--- config.mk ---
export PLATFORM = asap7
export DESIGN_NAME = exe_stage
export DESIGN_NICKNAME = d
export VERILOG_FILES = /design/src/rtl/arm_pkg.sv /design/src/rtl/val2_gen.sv /design/src/rtl/exe_stage.sv
export SDC_FILE = /design/constraint.sdc
export NUM_CORES = 1
export LEC_CHECK = 0
export BUFFER_PORTS_ARGS = -buffer_cell BUFx2_ASAP7_75t_R
export CAP_MARGIN = 30
export CORE_AREA = 3 3 27.2 27.4
export CORNER = TC
export DETAILED_ROUTE_END_ITERATION = 12
export DIE_AREA = 0 0 30.2 30.4
export PLACE_DENSITY = 0.88
export SETUP_SLACK_MARGIN = 40.0
export SYNTH_ARGS = -nofsm -noshare
export SYNTH_HDL_FRONTEND = slang
export SYNTH_SLANG_ARGS = --single-unit
export TNS_END_PERCENT = 30
--- constraint.sdc ---
# times in ps, capacitances in fF
create_clock -name clk -period 839 [get_ports clk]
set_input_delay 41.95 -clock clk [delete_from_list [all_inputs] [get_ports clk]]
set_output_delay 41.95 -clock clk [all_outputs]
set_load 5 [all_outputs]
--- src/rtl/arm_pkg.sv ---
`default_nettype none
// ============================================================================
//  Module      : arm_pkg
//  Description : Shared definitions for the ARM-subset pipeline: execute
//                command encodings, shifter type codes and status-register
//                bit positions.
//  Revision    : 1.0 - initial release
// ============================================================================
package arm_pkg;

    // Execute-stage ALU commands. CMP/TST arrive as SUB/AND with write-back
    // disabled; LDR/STR arrive as ADD (address = Rn + offset).
    typedef enum logic [3:0] {
        EXE_MOV = 4'b0001,
        EXE_MVN = 4'b1001,
        EXE_ADD = 4'b0010,
        EXE_ADC = 4'b0011,
        EXE_SUB = 4'b0100,
        EXE_SBC = 4'b0101,
        EXE_AND = 4'b0110,
        EXE_ORR = 4'b0111,
        EXE_EOR = 4'b1000
    } exe_cmd_e;

    // Shifter type field, shift_operand[6:5]
    localparam logic [1:0] SH_LSL = 2'b00;
    localparam logic [1:0] SH_LSR = 2'b01;
    localparam logic [1:0] SH_ASR = 2'b10;
    localparam logic [1:0] SH_ROR = 2'b11;

    // Bit positions inside the 4-bit {N,Z,C,V} status word
    localparam int ST_N = 3;
    localparam int ST_Z = 2;
    localparam int ST_C = 1;
    localparam int ST_V = 0;

endpackage : arm_pkg
`default_nettype wire

--- src/rtl/val2_gen.sv ---
`default_nettype none
// ============================================================================
//  Module      : val2_gen
//  Description : Combinational second-operand (Val2) generator.
//                  imm_i=1          : 8-bit immediate rotated right by 2*rot
//                  mem_en_i=1       : zero-extended 12-bit memory offset
//                  otherwise        : val_rm_i shifted by an immediate amount
//  Ports       : imm_i           - I bit
//                mem_en_i        - load or store in flight
//                val_rm_i        - Rm register value
//                shift_operand_i - 12-bit operand-2 field
//                val2_o          - generated operand
//  Revision    : 1.0 - initial release
// ============================================================================
module val2_gen
    import arm_pkg::*;
#(
    parameter int XLEN = 32
) (
    input  logic            imm_i,
    input  logic            mem_en_i,
    input  logic [XLEN-1:0] val_rm_i,
    input  logic [11:0]     shift_operand_i,
    output logic [XLEN-1:0] val2_o
);

    logic [XLEN-1:0]   w_imm_ext;
    logic [4:0]        w_imm_rot;
    logic [2*XLEN-1:0] w_imm_dbl;
    logic [4:0]        w_sh_amt;
    logic [2*XLEN-1:0] w_rm_dbl;
    logic [XLEN-1:0]   w_shifted;

    // Rotates are done by shifting a doubled copy right, so a rotate of 0
    // needs no special case.
    assign w_imm_ext = {{(XLEN-8){1'b0}}, shift_operand_i[7:0]};
    assign w_imm_rot = {shift_operand_i[11:8], 1'b0};
    assign w_imm_dbl = {w_imm_ext, w_imm_ext} >> w_imm_rot;

    assign w_sh_amt  = shift_operand_i[11:7];
    assign w_rm_dbl  = {val_rm_i, val_rm_i} >> w_sh_amt;

    always_comb begin
        w_shifted = val_rm_i;
        case (shift_operand_i[6:5])
            SH_LSL:  w_shifted = val_rm_i << w_sh_amt;
            SH_LSR:  w_shifted = val_rm_i >> w_sh_amt;
            SH_ASR:  w_shifted = $unsigned($signed(val_rm_i) >>> w_sh_amt);
            SH_ROR:  w_shifted = w_rm_dbl[XLEN-1:0];
            default: w_shifted = val_rm_i;
        endcase
    end

    always_comb begin
        if (imm_i) begin
            val2_o = w_imm_dbl[XLEN-1:0];
        end else if (mem_en_i) begin
            val2_o = {{(XLEN-12){1'b0}}, shift_operand_i};
        end else begin
            val2_o = w_shifted;
        end
    end

endmodule : val2_gen
`default_nettype wire

--- src/rtl/exe_stage.sv ---
`default_nettype none
// ============================================================================
//  Module      : exe_stage
//  Description : Execute stage of the 5-stage ARM-subset pipeline. Builds
//                Val2, runs the ALU, owns the NZCV status register, resolves
//                the branch target and registers results into EXE/MEM.
//  Ports       : clk, rst            - clock, async active-high reset
//                mem_stall           - hold EXE/MEM register and status
//                *_in, val_*, imm,
//                shift_operand,
//                signed_imm_24       - registered ID-stage outputs
//                branch_taken/addr   - combinational branch resolve to IF
//                status              - registered {N,Z,C,V}
//                *_out, alu_res      - EXE/MEM pipeline register
//  Revision    : 1.0 - initial release
// ============================================================================
module exe_stage
    import arm_pkg::*;
#(
    parameter int XLEN = 32,
    parameter int RA_W = 4
) (
    input  logic            clk,
    input  logic            rst,
    input  logic            mem_stall,
    input  logic            wb_en_in,
    input  logic            mem_r_in,
    input  logic            mem_w_in,
    input  logic            b_in,
    input  logic            s_in,
    input  logic [3:0]      exe_cmd,
    input  logic [XLEN-1:0] pc_in,
    input  logic [XLEN-1:0] val_rn,
    input  logic [XLEN-1:0] val_rm,
    input  logic            imm,
    input  logic [11:0]     shift_operand,
    input  logic [23:0]     signed_imm_24,
    input  logic [RA_W-1:0] dest_in,
    output logic            branch_taken,
    output logic [XLEN-1:0] branch_addr,
    output logic [3:0]      status,
    output logic            wb_en_out,
    output logic            mem_r_out,
    output logic            mem_w_out,
    output logic [XLEN-1:0] alu_res,
    output logic [XLEN-1:0] val_rm_out,
    output logic [RA_W-1:0] dest_out,
    output logic [XLEN-1:0] pc_out
);

    logic [XLEN-1:0] w_val2;
    logic [XLEN-1:0] w_alu_b;
    logic            w_cin;
    logic            w_arith;
    logic            w_flags_ok;
    logic [XLEN:0]   w_sum;
    logic [XLEN-1:0] w_res;
    logic [3:0]      w_flags;

    logic [3:0]      status_q,  status_d;
    logic            wb_en_q,   mem_r_q,  mem_w_q;
    logic [XLEN-1:0] alu_res_q, val_rm_q, pc_q;
    logic [RA_W-1:0] dest_q;

    val2_gen #(
        .XLEN (XLEN)
    ) u_val2_gen (
        .imm_i           (imm),
        .mem_en_i        (mem_r_in | mem_w_in),
        .val_rm_i        (val_rm),
        .shift_operand_i (shift_operand),
        .val2_o          (w_val2)
    );

    // ------------------------------------------------------------------
    // ALU: all arithmetic goes through one adder; subtraction feeds ~Val2
    // with the appropriate carry-in.
    // ------------------------------------------------------------------
    always_comb begin
        w_alu_b    = w_val2;
        w_cin      = 1'b0;
        w_arith    = 1'b0;
        w_flags_ok = 1'b1;
        case (exe_cmd)
            EXE_ADD: w_arith = 1'b1;
            EXE_ADC: begin w_arith = 1'b1; w_cin = status_q[ST_C]; end
            EXE_SUB: begin w_arith = 1'b1; w_alu_b = ~w_val2; w_cin = 1'b1; end
            EXE_SBC: begin w_arith = 1'b1; w_alu_b = ~w_val2; w_cin = status_q[ST_C]; end
            EXE_MOV, EXE_MVN, EXE_AND, EXE_ORR, EXE_EOR: w_flags_ok = 1'b1;
            default: w_flags_ok = 1'b0;
        endcase
    end

    assign w_sum = {1'b0, val_rn} + {1'b0, w_alu_b} + {{XLEN{1'b0}}, w_cin};

    always_comb begin
        w_res = '0;
        case (exe_cmd)
            EXE_MOV: w_res = w_val2;
            EXE_MVN: w_res = ~w_val2;
            EXE_ADD, EXE_ADC, EXE_SUB, EXE_SBC: w_res = w_sum[XLEN-1:0];
            EXE_AND: w_res = val_rn & w_val2;
            EXE_ORR: w_res = val_rn | w_val2;
            EXE_EOR: w_res = val_rn ^ w_val2;
            default: w_res = '0;
        endcase
    end

    // Logic/move ops keep C and V; unknown commands keep everything.
    always_comb begin
        w_flags = status_q;
        if (w_flags_ok) begin
            w_flags[ST_N] = w_res[XLEN-1];
            w_flags[ST_Z] = (w_res == '0);
            if (w_arith) begin
                w_flags[ST_C] = w_sum[XLEN];
                w_flags[ST_V] = (val_rn[XLEN-1] == w_alu_b[XLEN-1]) &&
                                (w_res[XLEN-1] != val_rn[XLEN-1]);
            end
        end
    end

    assign status_d = (s_in && !mem_stall) ? w_flags : status_q;

    // ------------------------------------------------------------------
    // Branch resolve (zero latency)
    // ------------------------------------------------------------------
    assign branch_taken = b_in;
    assign branch_addr  = pc_in + {{(XLEN-26){signed_imm_24[23]}}, signed_imm_24, 2'b00};

    // ------------------------------------------------------------------
    // Status and EXE/MEM registers
    // ------------------------------------------------------------------
    always_ff @(posedge clk or posedge rst) begin
        if (rst) begin
            status_q  <= '0;
            wb_en_q   <= 1'b0;
            mem_r_q   <= 1'b0;
            mem_w_q   <= 1'b0;
            alu_res_q <= '0;
            val_rm_q  <= '0;
            dest_q    <= '0;
            pc_q      <= '0;
        end else begin
            status_q <= status_d;
            if (!mem_stall) begin
                wb_en_q   <= wb_en_in;
                mem_r_q   <= mem_r_in;
                mem_w_q   <= mem_w_in;
                alu_res_q <= w_res;
                val_rm_q  <= val_rm;
                dest_q    <= dest_in;
                pc_q      <= pc_in;
            end
        end
    end

    assign status     = status_q;
    assign wb_en_out  = wb_en_q;
    assign mem_r_out  = mem_r_q;
    assign mem_w_out  = mem_w_q;
    assign alu_res    = alu_res_q;
    assign val_rm_out = val_rm_q;
    assign dest_out   = dest_q;
    assign pc_out     = pc_q;

endmodule : exe_stage
`default_nettype wire

* Yosys cells after proc, flatten, opt, wreduce, memory -nomap -nowiden
Cells that the tools add are included.
** Storage, ports and cells
- Bits in registers :: 107
- Output and inout port bits :: 140
- Bits of input ports :: 149
** Operators by class
- Muxes and demuxes :: 8
- Add/subtract/negate cells :: 3
- Bitwise gates (word level) :: 5
- Reduce and logical (&&, ||, !) cells :: 11
- Eq/ne operators :: 14
- Shifts and indexed selects :: 5
** Operator list (number)
- $pmux W32 S6 :: 1
- $pmux W32 S4 :: 1
- $mux W32 :: 3
- $shr A64 B5 Y32 :: 1
- $shr A40 B5 Y32 :: 1
- $add A32 B32 Y33 :: 1
- $add A33 B1 Y33 :: 1
- $add A32 B32 Y32 :: 1
- $and A32 B32 Y32 :: 1
- $logic_not A32 Y1 :: 1
- $not A32 Y32 :: 1
- $or A32 B32 Y32 :: 1
- $shl A32 B5 Y32 :: 1
- $shr A32 B5 Y32 :: 1
- $sshr A32 B5 Y32 :: 1
- $xor A32 B32 Y32 :: 1
- $eq A4 B3 Y1 const B :: 4
- $reduce_or A9 Y1 :: 1
- $eq A4 B2 Y1 const B :: 2
- $eq A4 B4 Y1 const B :: 2
- $eq A2 B2 Y1 const B :: 2
- $eq A4 B1 Y1 const B :: 1
- $reduce_or A2 Y1 :: 2
- $reduce_or A4 Y1 :: 1
- 11 further kinds :: 13

* Depth between registers and ports, before layout
Gate-level depths: netlist of the first run.
- Word-level depth :: 11
- Mapped depth :: 28

* Cells and area by module
A second synthesis of the first run with hierarchy kept.
** Unflattened totals
- Cell total of the unflattened synthesis :: 2371
- Area, all modules :: 269.161 um^2
** By module, submodules not included
- exe_stage :: sequential area each 40.562 um^2, cells each 1483, area an instance 179.786 um^2, times used 1
- val2_gen :: sequential area each 0.000 um^2, cells each 888, area an instance 89.375 um^2, times used 1

* Worst setup path before layout of the first run
Ideal clock, no wire load.
- Path type :: input-to-reg
- Start :: input exe_cmd[3]
- End :: register status_q[2], in the netlist status[2]
- Required time :: 817.5 ps
- Cell stages on the path :: 23
- Path slack :: -51.7 ps
- Arrival time :: 869.2 ps
- Cell sequence :: BUFx2 > INVx1 > AND3x1 > BUFx2 > BUFx2 > BUFx2 > BUFx2 > BUFx2 > XNOR2x2 > FAx1 > FAx1 > AO21x1 > OA211x2 > AO221x1 > AO31x2 > AO211x2 > NAND3x2 > OA211x2 > AND4x1 > AND5x1 > AND5x1 > AND5x1 > AO32x2
** On the way
- Word-level cells in the longest chain between the ends :: 7
- Elaborated cells on any way between the ends :: 21
** RTL lines
- start, declared :: RTL line exe_stage.sv:31 : input logic [3:0] exe_cmd,
- $eq A4 B3 Y1 :: RTL line exe_stage.sv:84, exe_stage.sv:98
- $reduce_or A2 Y1 (no source line)
- $mux W32
- $add A32 B32 Y33 :: RTL line exe_stage.sv:94 : assign w_sum = {1'b0, val_rn} + {1'b0, w_alu_b} + {{XLEN{1'b0}}, w_cin};
- $add A33 B1 Y33 :: RTL line exe_stage.sv:94
- $pmux W32 S6 :: RTL line exe_stage.sv:98 : case (exe_cmd)
- $logic_not A32 Y1 :: RTL line exe_stage.sv:114 : w_flags[ST_Z] = (w_res == '0);
- end signal, assigned :: RTL line exe_stage.sv:145 : status_q <= status_d;
- end, declared :: RTL line exe_stage.sv:60 : logic [3:0] status_q, status_d;
Several ways; a longest one is shown, not always the timed one.
A chain may end at the register's enable or synchronous reset.

* Final worst setup path of the first run
- Start :: input signed_imm_24[0]
- End :: output branch_addr[30]
** On the way
- Word-level cells in the longest chain between the ends :: 1
** RTL lines
- start, declared :: RTL line exe_stage.sv:37 : input logic [23:0] signed_imm_24,
- $add A32 B32 Y32 :: RTL line exe_stage.sv:129 : assign branch_addr = pc_in + {{(XLEN-26){signed_imm_24[23]}}, signed_imm_24, 2'b00};
- end, declared :: RTL line exe_stage.sv:40 : output logic [XLEN-1:0] branch_addr,
No other way between the ends.

==> results of run 1 <==
[registers in the layout, summed over array words and instances (netlist names)]
| signal | flops |
|---|---|
| alu_res | 32 |
| dest_out | 4 |
| status | 4 |
| wb_en_out | 1 |
| val_rm_out | 32 |
| pc_out | 32 |
| mem_w_out | 1 |
| mem_r_out | 1 |
[per-stage QoR]
stage / utilization / hold WS, ps / worst slack, ps
2_1_floorplan: - / 49.1 / -3.63
6_report: 0.603 / 1.73 / -14.9
4_1_cts: 0.602 / 0.0513 / -25.5
3_3_place_gp: 0.590 / 57.2 / -33.5
3_5_place_dp: 0.590 / 57.3 / -47.4
5_1_grt: 0.603 / 0.507 / -35.4
[power groups by stage]
stage                     registers, mW  clock network, mW  logic (mW)
final                             0.147              0.109       0.552
after global placement            0.150                  0       0.531
after floorplan                   0.149                  0       0.432
after CTS                         0.147              0.110       0.542
after detailed placement          0.150                  0       0.535
after global routing              0.148              0.115       0.567
[cell usage after synthesis, drive strengths merged (3+ instances only)]
cell / number / share of area
AO222: 5 / 0.0027
OA211: 184 / 0.067
AO21: 226 / 0.062
OA33: 18 / 0.0082
OA222: 3 / 0.0016
AO31: 20 / 0.015
XOR2: 13 / 0.0066
DFFASRHQN: 107 / 0.13
OR3: 138 / 0.038
AOI211: 35 / 0.019
AOI22: 28 / 0.013
AO211: 31 / 0.023
NOR3: 30 / 0.015
AO32: 55 / 0.020
XNOR2: 93 / 0.047
OR2: 77 / 0.021
OAI21: 66 / 0.024
OR5: 11 / 0.0040
AND4: 43 / 0.014
AND3: 135 / 0.037
OA22: 8 / 0.0037
OA21: 170 / 0.055
BUF: 236 / 0.060
AOI221: 15 / 0.0096
NAND2: 193 / 0.054
INV: 218 / 0.030
NOR2: 87 / 0.024
AO22: 48 / 0.020
AND2: 200 / 0.055
OA31: 32 / 0.022
FA: 8 / 0.0051
NAND3: 30 / 0.016
AO221: 50 / 0.023
MAJ: 30 / 0.012
AND5: 16 / 0.0064
OR4: 44 / 0.014
AOI21: 59 / 0.022
[routing by layer]
| layer | wire [um] | part of all wire |
|---|---|---|
| M2 | 2940 | 0.28 |
| M3 | 4590 | 0.44 |
| M4 | 2120 | 0.20 |
| M5 | 633 | 0.061 |
| M6 | 27 | 0.0026 |
| M7 | 15 | 0.0015 |
[cells by family after synthesis]
logic type,after synthesis,synth area share
adder cells (fa/ha/maj),38,0.0175
AO/OA/AOI/OAI,1058,0.413
XOR/XNOR,106,0.0536
AND/OR/NAND/NOR,1004,0.298
flip-flops,107,0.127
other,1,0.000137
buffers and inverters,454,0.0903
[path summary, 6_finish.rpt]
path | endpoint | cells after the start | slack [ps] | start
max | branch_addr[30] | 30 | -15 | signed_imm_24[0]
min reg2reg | alu_res[5]$_DFFE_PP0N_ | 1 | 57 | alu_res[5]$_DFFE_PP0N_
min in group clk | val_rm_out[29]$_DFFE_PP0N_ | 2 | 2 | val_rm[29]
max in group asynchronous | alu_res[13]$_DFFE_PP0N_ | 3 | 681 | rst
max reg2reg | status[2]$_DFFE_PP0P_ | 17 | 205 | status[1]$_DFFE_PP0P_
min | pc_out[28]$_DFFE_PP0N_ | 2 | 2 | rst
[critical path, delay by kind of cell]
kind	cells	cell delay (ps)
simple gates	5	130
buf+inv	7	122
fa+ha+maj	11	295
xor+xnor	1	34
compound gates	6	184
[cell type report]
cell class	count	share of cell area
multi-input cells	2206	0.712
flip-flops and latches	107	0.116
repair buffers	456	0.106
inverters	218	0.0278
well taps	178	0.0149
tie cells	107	0.0134
clock inverters	7	0.00471
clock buffers	9	0.00451
[layout by cell type, fill, tap and decap left out, types with 43 or more instances in the layout]
master / Yosys / final
OAI21x1: 66 / 66
OA21x2: 170 / 170
OR4x1: 44 / 44
BUFx3: 20 / 118
OA211x2: 184 / 184
NAND2x1: 187 / 187
AND4x1: 43 / 43
XNOR2x2: 90 / 90
AOI21x1: 59 / 59
AO21x1: 226 / 225
AND3x1: 134 / 133
TIEHIx1: 1 / 107
OR2x2: 77 / 77
NOR2x1: 87 / 87
INVx1: 216 / 210
AO221x1: 50 / 50
AND2x2: 200 / 199
AO22x1: 47 / 45
AO32x1: 54 / 54
DFFASRHQNx1: 107 / 107
BUFx2: 199 / 313
OR3x1: 138 / 138
[repair_timing]
action / in CTS / in global routing
pin swaps: 31 / 17
endpoints found under the hold margin: 35 / 3
cloned: 0 / 0
hold buffers: 35 / 3
endpoints found under the setup margin: 8 / 9
resized for setup: 31 / 6
setup buffers: 3 / 1
==> run metrics, run 1 <==
M3 usage=0.241; area growth from synthesis to final layout=9.83%; sequential cell area=40.6 um2; crit path time final=854 ps; largest net degree at the start of global routing=between 70 and 80; fin. max-slew vios=0; PortBufs=286; Avg Cell Area, Syn=0.115 um2; DRT antenna net count=0; fillers=2927; Mapped Cells=2768; startpoint types=input pin; clk root buf=BUFx8; GR Overflow Total=0; Layout Skew=4.08 ps; clock-pin slew on the worst setup and hold paths=between 20 and 25 ps; Initial DRT Pass Iterations=5; Inst Count DP=3230; share of power burned in registers=0.182; final setup fails=4; M4 Use GR=0.0674; TNS Setup=-34.9 ps; CP Capture Type=output pin; run status=finished with violations; switching share of power=0.479; share of cells above drive strength 1=0.443; Diodes inserted=0; Crit-path slowest cell=OR5x1; f_max=~1.2 GHz; Total Die Area=918 um2; TritonCTS clock tree=done; Routed WL=10300 um; predominant post-synthesis flop cell=DFFASRHQNx1; Net Switching=0.387 mW; overall power=0.807 mW; CP required=797 ps; Pint=roughly 0.42 mW; nets=3262; worst stage delay on the critical path=46 ps; core footprint=580 um2; Placed Instance Area=around 340 um2; hpwl dp=just over 8000 um; worst setup path class=input pin to output pin; Data arrival, critical path=812 ps; Most Crowded Layer GR=M2; post-synthesis cell area=318 um2; Seq cells post-synth=approximately 110; routed wire length per instance=3.14 um; clock latency on the worst-skew pair=63 ps; Worst Tran Pin Value=280 ps; gr usage total=0.127; Initial Util=0.549; static leakage=roughly 270 nW; row count=89; fin area=around 350 um2; pwr dens=~2300 nW/um2; Worst Path Max Fanout=4; die width=30.2 um; Hold Crit Class=input pin to asynchronous set/reset pin; # IOs=289; Die H=30.4 um; worst vdd ir=1.11 mV; via count=30.8k; Yosys warning count=1; multi-input logic area=249 um2; fin crit share=1.02; Num Clock Sinks=between 100 and 150; global-route wire length before repair=~15000 um; DRC=0; RSZ-0062 raised after global routing=true; maximum root-to-sink buffer count=2; CTS Buf Count=9; RD Place Congestion=0.725; setup slack after layout=-14.9 ps; final hold vios=0; sequential element share of the synthesized area=0.127; synth unique cells=54; combinational share of power=0.683; vias per cell=approximately 9.4; H-tree levels=3; Iter 0 DRT Violations=1217; failing checks=setup timing; CP dominant cell by count=MAJx2; number of global-route vias before repair=roughly 26k; non-filler cells, final=3288; Max-Cap Viols=0; GR M2 Demand/Resource=0.269; headroom to the max-slew limit=0.126; async set-reset flop share out of synthesis=1.00; clock group share of total power=0.135
(Power assumes the default switching activity.)
==> run 2, diff against run 1 <==
--- a/config.mk
+++ b/config.mk
@@ -7,12 +7,13 @@
 export LEC_CHECK = 0
 export BUFFER_PORTS_ARGS = -buffer_cell BUFx2_ASAP7_75t_R
 export CAP_MARGIN = 30
-export CORE_AREA = 3 3 27.2 27.4
+export CORE_AREA = 3 3 26.2 26.4
 export CORNER = TC
 export DETAILED_ROUTE_END_ITERATION = 12
-export DIE_AREA = 0 0 30.2 30.4
-export PLACE_DENSITY = 0.88
+export DIE_AREA = 0 0 29.2 29.4
+export PLACE_DENSITY = 0.9
 export SETUP_SLACK_MARGIN = 40.0
+export SKIP_LAST_GASP = 1
 export SYNTH_ARGS = -nofsm -noshare
 export SYNTH_HDL_FRONTEND = slang
 export SYNTH_SLANG_ARGS = --single-unit
==> constraint.sdc (replaced) <==
# times in ps, capacitances in fF
create_clock -name clk -period 1005 [get_ports clk]
set_input_delay 50.25 -clock clk [delete_from_list [all_inputs] [get_ports clk]]
set_output_delay 50.25 -clock clk [all_outputs]
set_load 5 [all_outputs]
==> run 2 against run 1 <==
Compared with the run above: the flow now finishes without violations; flip-flop and latch count did not move; critical path depth did not move; global-route usage rose by 0.93 points; sequential share of layout area rose by 0.43 points; register-to-register slack improved by 130 ps; sequential power fell by 16%; core utilization rose by 3.1 points; die area fell by 6.5%; via count fell by 0.50%; largest cell class unchanged.
==> run metrics, run 2 (same netlist as run 1, synthesis figures left out) <==
Die H=29.4 um; global-route wire length before repair=between 15000 and 20000 um; startpoint types=input pin; GR Overflow Total=0; core footprint=532 um2; crit path time final=942 ps; Iter 0 DRT Violations=1056; f_max=1.06 GHz; CP required=~950 ps; Diodes inserted=0; hold depth=2; gr usage total=0.136; Worst Tran Pin Value=approximately 240 ps; M2 WL=roughly 2700 um; CP Capture Type=output pin; DRC=0; share of cells above drive strength 1=0.418; worst stage delay on the critical path=48 ps; origin of the critical flop-to-flop path=status[1]$_DFFE_PP0P_; most frequent cells in the layout=BUFx2, AO21x1, INVx1; maximum root-to-sink buffer count=2; die width=29.2 um; TNS Setup=0 ps; Inst Count DP=3134; post-CTS setup buffer count=0; headroom to the max-slew limit=0.260; clock-pin slew on the worst setup and hold paths=20 ps; pwr dens=1950 nW/um2; # IOs=289; number of global-route vias before repair=26.1k; RD Place Congestion=between 0.7 and 0.8; clock latency on the worst-skew pair=roughly 63 ps; CTS Buf Count=9; Crit-path slowest cell=OR5x1; Num Clock Sinks=107; RSZ-0062 raised after global routing=false; Critical R2R Capture=status[2]$_DFFE_PP0P_; hold endpoint=dest_out[1]$_DFFE_PP0N_; Layout Skew=4.92 ps; Data arrival, critical path=892 ps; area growth from synthesis to final layout=5.89%; M3 wire len=about 4700 um; Max-Cap Viols=0; H-tree levels=3; M4 routed WL=2100 um; Crit path max-delay family=adder cells; Total Die Area=858 um2; worst vdd ir=0.915 mV; largest net degree at the start of global routing=86; non-filler cells, final=between 3k and 4k; Initial Util=0.599; Routed WL=10300 um; reg2reg setup slack=333 ps; row count=85; run status=finished clean; commonest non-fill, non-tap cell in the layout=BUFx2; hpwl dp=8320 um; vias per cell=9.71; critical path buffer and inverter count=7; static leakage=255 nW; worst-case reg-to-reg path depth=16; DRT antenna net count=0; final hold vios=0; routed wire length per instance=roughly 3.3 um; fin crit share=0.937; via count=around 30k; Worst Path Max Fanout=5; TritonCTS clock tree=done; nets=about 3.1k; CP dominant cell by count=MAJx2; final setup fails=0; Initial DRT Pass Iterations=5; PortBufs=286; clk root buf=BUFx8; worst setup path class=input pin to output pin; hold path startpoint=dest_in[1]; Hold Crit Class=input pin to flop; fin. max-slew vios=0
## run 2: worst reg2reg max path: stages, from the launching register on
cell         delay, ps
DFFASRHQNx1         83
AO21x1              33
AO21x1              25
FAx1                40
FAx1                43
AO21x1              35
OA211x2             36
AO221x1             37
AO31x2              29
AO211x2             34
NAND3x2             30
OA211x2             38
AND4x1              31
AND5x1              44
AND5x1              45
AND5x1              42
AO32x2              28
## run 2: worst max-delay path by stage
stage	start	slack (ps)	end	cells after the start
finish	pc_in[2]	63	branch_addr[30]	30
global route	pc_in[2]	43	branch_addr[30]	30
CTS	pc_in[2]	68	branch_addr[30]	30
detailed placement	shift_operand[7]	40	status[2]$_DFFE_PP0P_	23
global placement	shift_operand[7]	55	status[2]$_DFFE_PP0P_	23
floorplan	exe_cmd[3]	106	status[2]$_DFFE_PP0P_	23
## run 2: layout make-up
class / count / area (um2)
clock buffer: 12 / 2.06
clock inverter: 4 / 0.700
fill: 2627 / 195
inverter: 218 / 9.65
multi-input combinational: 2206 / 249
sequential: 107 / 40.6
tap: 170 / 4.96
tie: 107 / 4.68
timing repair buffer: 331 / 25.5
## run 2: per-stage QoR
stage	setup WS (ps)	hold slack, ps	utilization	power, mW	cell area, um2
CTS	67.8	0.571	0.633	0.650	337
finish	62.8	4.30	0.634	0.656	337
floorplan	106	55.1	-	0.484	323
global placement	55.4	56.9	0.628	0.554	334
detailed placement	40.3	58.2	0.628	0.561	334
global route	42.5	0.486	0.634	0.673	337
## run 2: where the power goes
group	switching (mW)	internal, mW	total [mW]
combinational	0.261	0.183	0.444
sequential	0.00590	0.117	0.123
clock	0.0469	0.0428	0.0897
## run 2: timing repair
item,CTS,global route
hold endpoints to repair,0,5
hold buffers,0,5
gates resized for setup,0,0
## run 2: routing by layer
layer | vias up | GRT usage
M1 | 10539 | -
M2 | 15507 | 0.274
M3 | 3789 | 0.263
M4 | 729 | 0.0727
M5 | 65 | 0.0572
M6 | 4 | 0.000142
M7 | - | 0
==> run 3, diff against run 2 <==
--- a/config.mk
+++ b/config.mk
@@ -5,12 +5,14 @@
 export SDC_FILE = /design/constraint.sdc
 export NUM_CORES = 1
 export LEC_CHECK = 0
+export ABC_AREA = 1
 export BUFFER_PORTS_ARGS = -buffer_cell BUFx2_ASAP7_75t_R
 export CAP_MARGIN = 30
-export CORE_AREA = 3 3 26.2 26.4
+export CORE_AREA = 3 3 26.1 26.3
 export CORNER = TC
 export DETAILED_ROUTE_END_ITERATION = 12
-export DIE_AREA = 0 0 29.2 29.4
+export DIE_AREA = 0 0 29.1 29.3
+export GPL_TIMING_DRIVEN = 0
 export PLACE_DENSITY = 0.9
 export SETUP_SLACK_MARGIN = 40.0
 export SKIP_LAST_GASP = 1
==> run 3 against run 2 <==
Compared with the run above: final cell count increased by 12%; clock power is 0.7% lower; largest cell class unchanged; power rose by 0.17%; die area is 0.68% lower; largest power group unchanged; core utilization rose by 2.5 points; synthesized cell count is 6.4% higher; critical path type unchanged; sequential share of layout area shrank 0.40 points; via count is 5.1% lower; first-iteration DRC count shrank 40%; flip-flop and latch count is the same.
==> run metrics, run 3 <==
routed wire length per instance=2.99 um; global-route wire length before repair=15100 um; top-count cell post-synth=AOI21x1; CTS Buf Count=9; Avg Cell Area, Syn=0.107 um2; critical path buffer and inverter count=7; cts hold-fix bufs=0; CP required=roughly 950 ps; startpoint types=input pin; async set-reset flop share out of synthesis=1.00; origin of the critical flop-to-flop path=status[1]$_DFFE_PP0P_; DRT antenna net count=0; fin crit share=0.772; maximum root-to-sink buffer count=2; post-synth top area share=0.162; Num Clock Sinks=107; via count=just under 30k; Crit path max-delay family=compound AO/OA/AOI/OAI gates; number of global-route vias before repair=approximately 26k; core footprint=roughly 530 um2; Worst Tran Pin Value=114 ps; most frequent cells in the layout=AOI21x1, OAI21x1, INVx1; clock latency on the worst-skew pair=63 ps; largest net degree at the start of global routing=44; CP Capture Type=output pin; share of cells above drive strength 1=0.228; static leakage=264 nW; pwr dens=1890 nW/um2; Layout Skew=4.75 ps; Placement Setup Slack=between 200 and 250 ps; Routed WL=10500 um; post-CTS setup buffer count=0; vias per cell=8.25; Crit-path slowest cell=OR4x1; RSZ-0062 raised after global routing=false; Iter 0 DRT Violations=633; Initial Util=0.595; H-tree levels=3; XOR/XNOR Fraction of Synth Area=0.0343; TNS Setup=0 ps; Yosys warning count=1; predominant post-synthesis flop cell=DFFASRHQNx1; TritonCTS clock tree=done; commonest non-fill, non-tap cell in the layout=AOI21x1; clock-pin slew on the worst setup and hold paths=23 ps; final setup fails=0; setup slack after layout=229 ps; synthesized-area fraction occupied by and/or/nand/nor cells=0.304; row count=85; clk root buf=BUFx8; worst-case reg-to-reg path depth=15; fin. max-slew vios=0; Worst Path Max Fanout=4; largest family of logic cells by synthesized area=compound AO/OA/AOI/OAI gates; DRC=0; f_max=1.29 GHz; top area cells in the synthesized netlist=AOI21x1, OAI21x1, DFFASRHQNx1, NOR2x1, NAND2x1; area leader, netlist=AOI21x1; leading cell types by count after synthesis=AOI21x1, OAI21x1, INVx1, NOR2x1, NAND2x1; compound-cell area share of the yosys netlist=0.424; die width=just under 30 um; area growth from synthesis to final layout=10.7%; reg2reg setup slack=506 ps; worst vdd ir=1.12 mV; PostCTS Resize Cnt=0; worst setup path class=input pin to output pin; Diodes inserted=0; adder and majority cell fraction of the synthesized area=0.00561; # IOs=a little under 300; synth unique cells=between 40 and 50; hpwl dp=9000 um; GR Overflow Total=0; final hold vios=0; Worst Setup SP=pc_in[3]; PortBufs=281; nets=3504; crit path time final=776 ps; Critical R2R Capture=status[2]$_DFFE_PP0P_; Initial DRT Pass Iterations=4; Mapped Cells=2946; sequential element share of the synthesized area=0.129; Die H=29.3 um; Total Die Area=between 800 and 900 um2; worst stage delay on the critical path=35 ps; Max-Cap Viols=0; Seq cells post-synth=107; Data arrival, critical path=726 ps; post-synthesis cell area=315 um2; gr usage total=0.144; RD Place Congestion=about 0.74; run status=finished clean; Hold Crit Class=input pin to asynchronous set/reset pin; headroom to the max-slew limit=0.645
==> run 3: cell families (layout without fill, tap and decap cells) <==
family / after synthesis / after routing
buf+inv: 570 / 870
simple gates: 989 / 989
other cells: 1 / 107
xor+xnor: 67 / 67
flops: 107 / 107
compound gates: 1203 / 1203
fa+ha+maj: 9 / 9
==> run 3: where the power goes <==
group | total, mW | switching (mW) | internal [mW] | leakage, nW
Sequential | 0.124 | 0.00802 | 0.116 | 18.2
Combinational | 0.445 | 0.292 | 0.153 | 242
Clock | 0.0891 | 0.0502 | 0.0389 | 3.30
==> run 3: how the worst max path moves through the flow <==
| stage | slack (ps) | depth (start not counted) | to |
|---|---|---|---|
| after floorplan | 313 | 28 | branch_addr[31] |
| after global placement | 239 | 30 | branch_addr[31] |
| after detailed placement | 236 | 30 | branch_addr[31] |
| after CTS | 233 | 30 | branch_addr[31] |
| after global routing | 206 | 30 | branch_addr[31] |
| final | 229 | 30 | branch_addr[31] |
==> run 3: worst register-to-register path: stages (launching register included) <==
cell and delay [ps]:
DFFASRHQNx1 78, AO22x1 42, FAx1 47, FAx1 74
OAI22x1 18, AO21x1 28, AOI211x1 35, NAND2x1 19
NOR2x1 14, AND3x1 35, NAND2x1 14, NOR2x1 17
NAND2x1 14, NOR3x1 17, NAND3x1 15, OAI21x1 13
==> run 3: layout make-up <==
cell class | count | area, um2
fillers | 2839 | 181
well taps | 170 | 4.96
repair buffers | 284 | 21.3
inverters | 416 | 18.5
multi-input cells | 2268 | 242
tie cells | 107 | 4.68
clock buffers | 10 | 1.78
clock inverters | 6 | 1.05
plain buffers | 154 | 14.1
flip-flops and latches | 107 | 40.6
==> run 3: layer usage <==
metal	routed length (um)	global-route usage
M2	2800	0.279
M3	4760	0.278
M4	2050	0.0784
M5	875	0.0680
M6	41	0
M7	13	0.00157
==> run 3: through the flow <==
step | total power, mW | std cells | area, um2 | hold WS [ps] | util
3_5_place_dp | 0.566 | 3505 | 346 | 68.4 | 0.653
6_report | 0.658 | 3522 | 348 | 5.01 | 0.659
4_1_cts | 0.654 | 3521 | 348 | 0.468 | 0.658
5_1_grt | 0.677 | 3522 | 348 | 0.415 | 0.659
2_1_floorplan | 0.474 | 3052 | 319 | 57.4 | -
3_3_place_gp | 0.561 | 3503 | 345 | 68.3 | 0.652
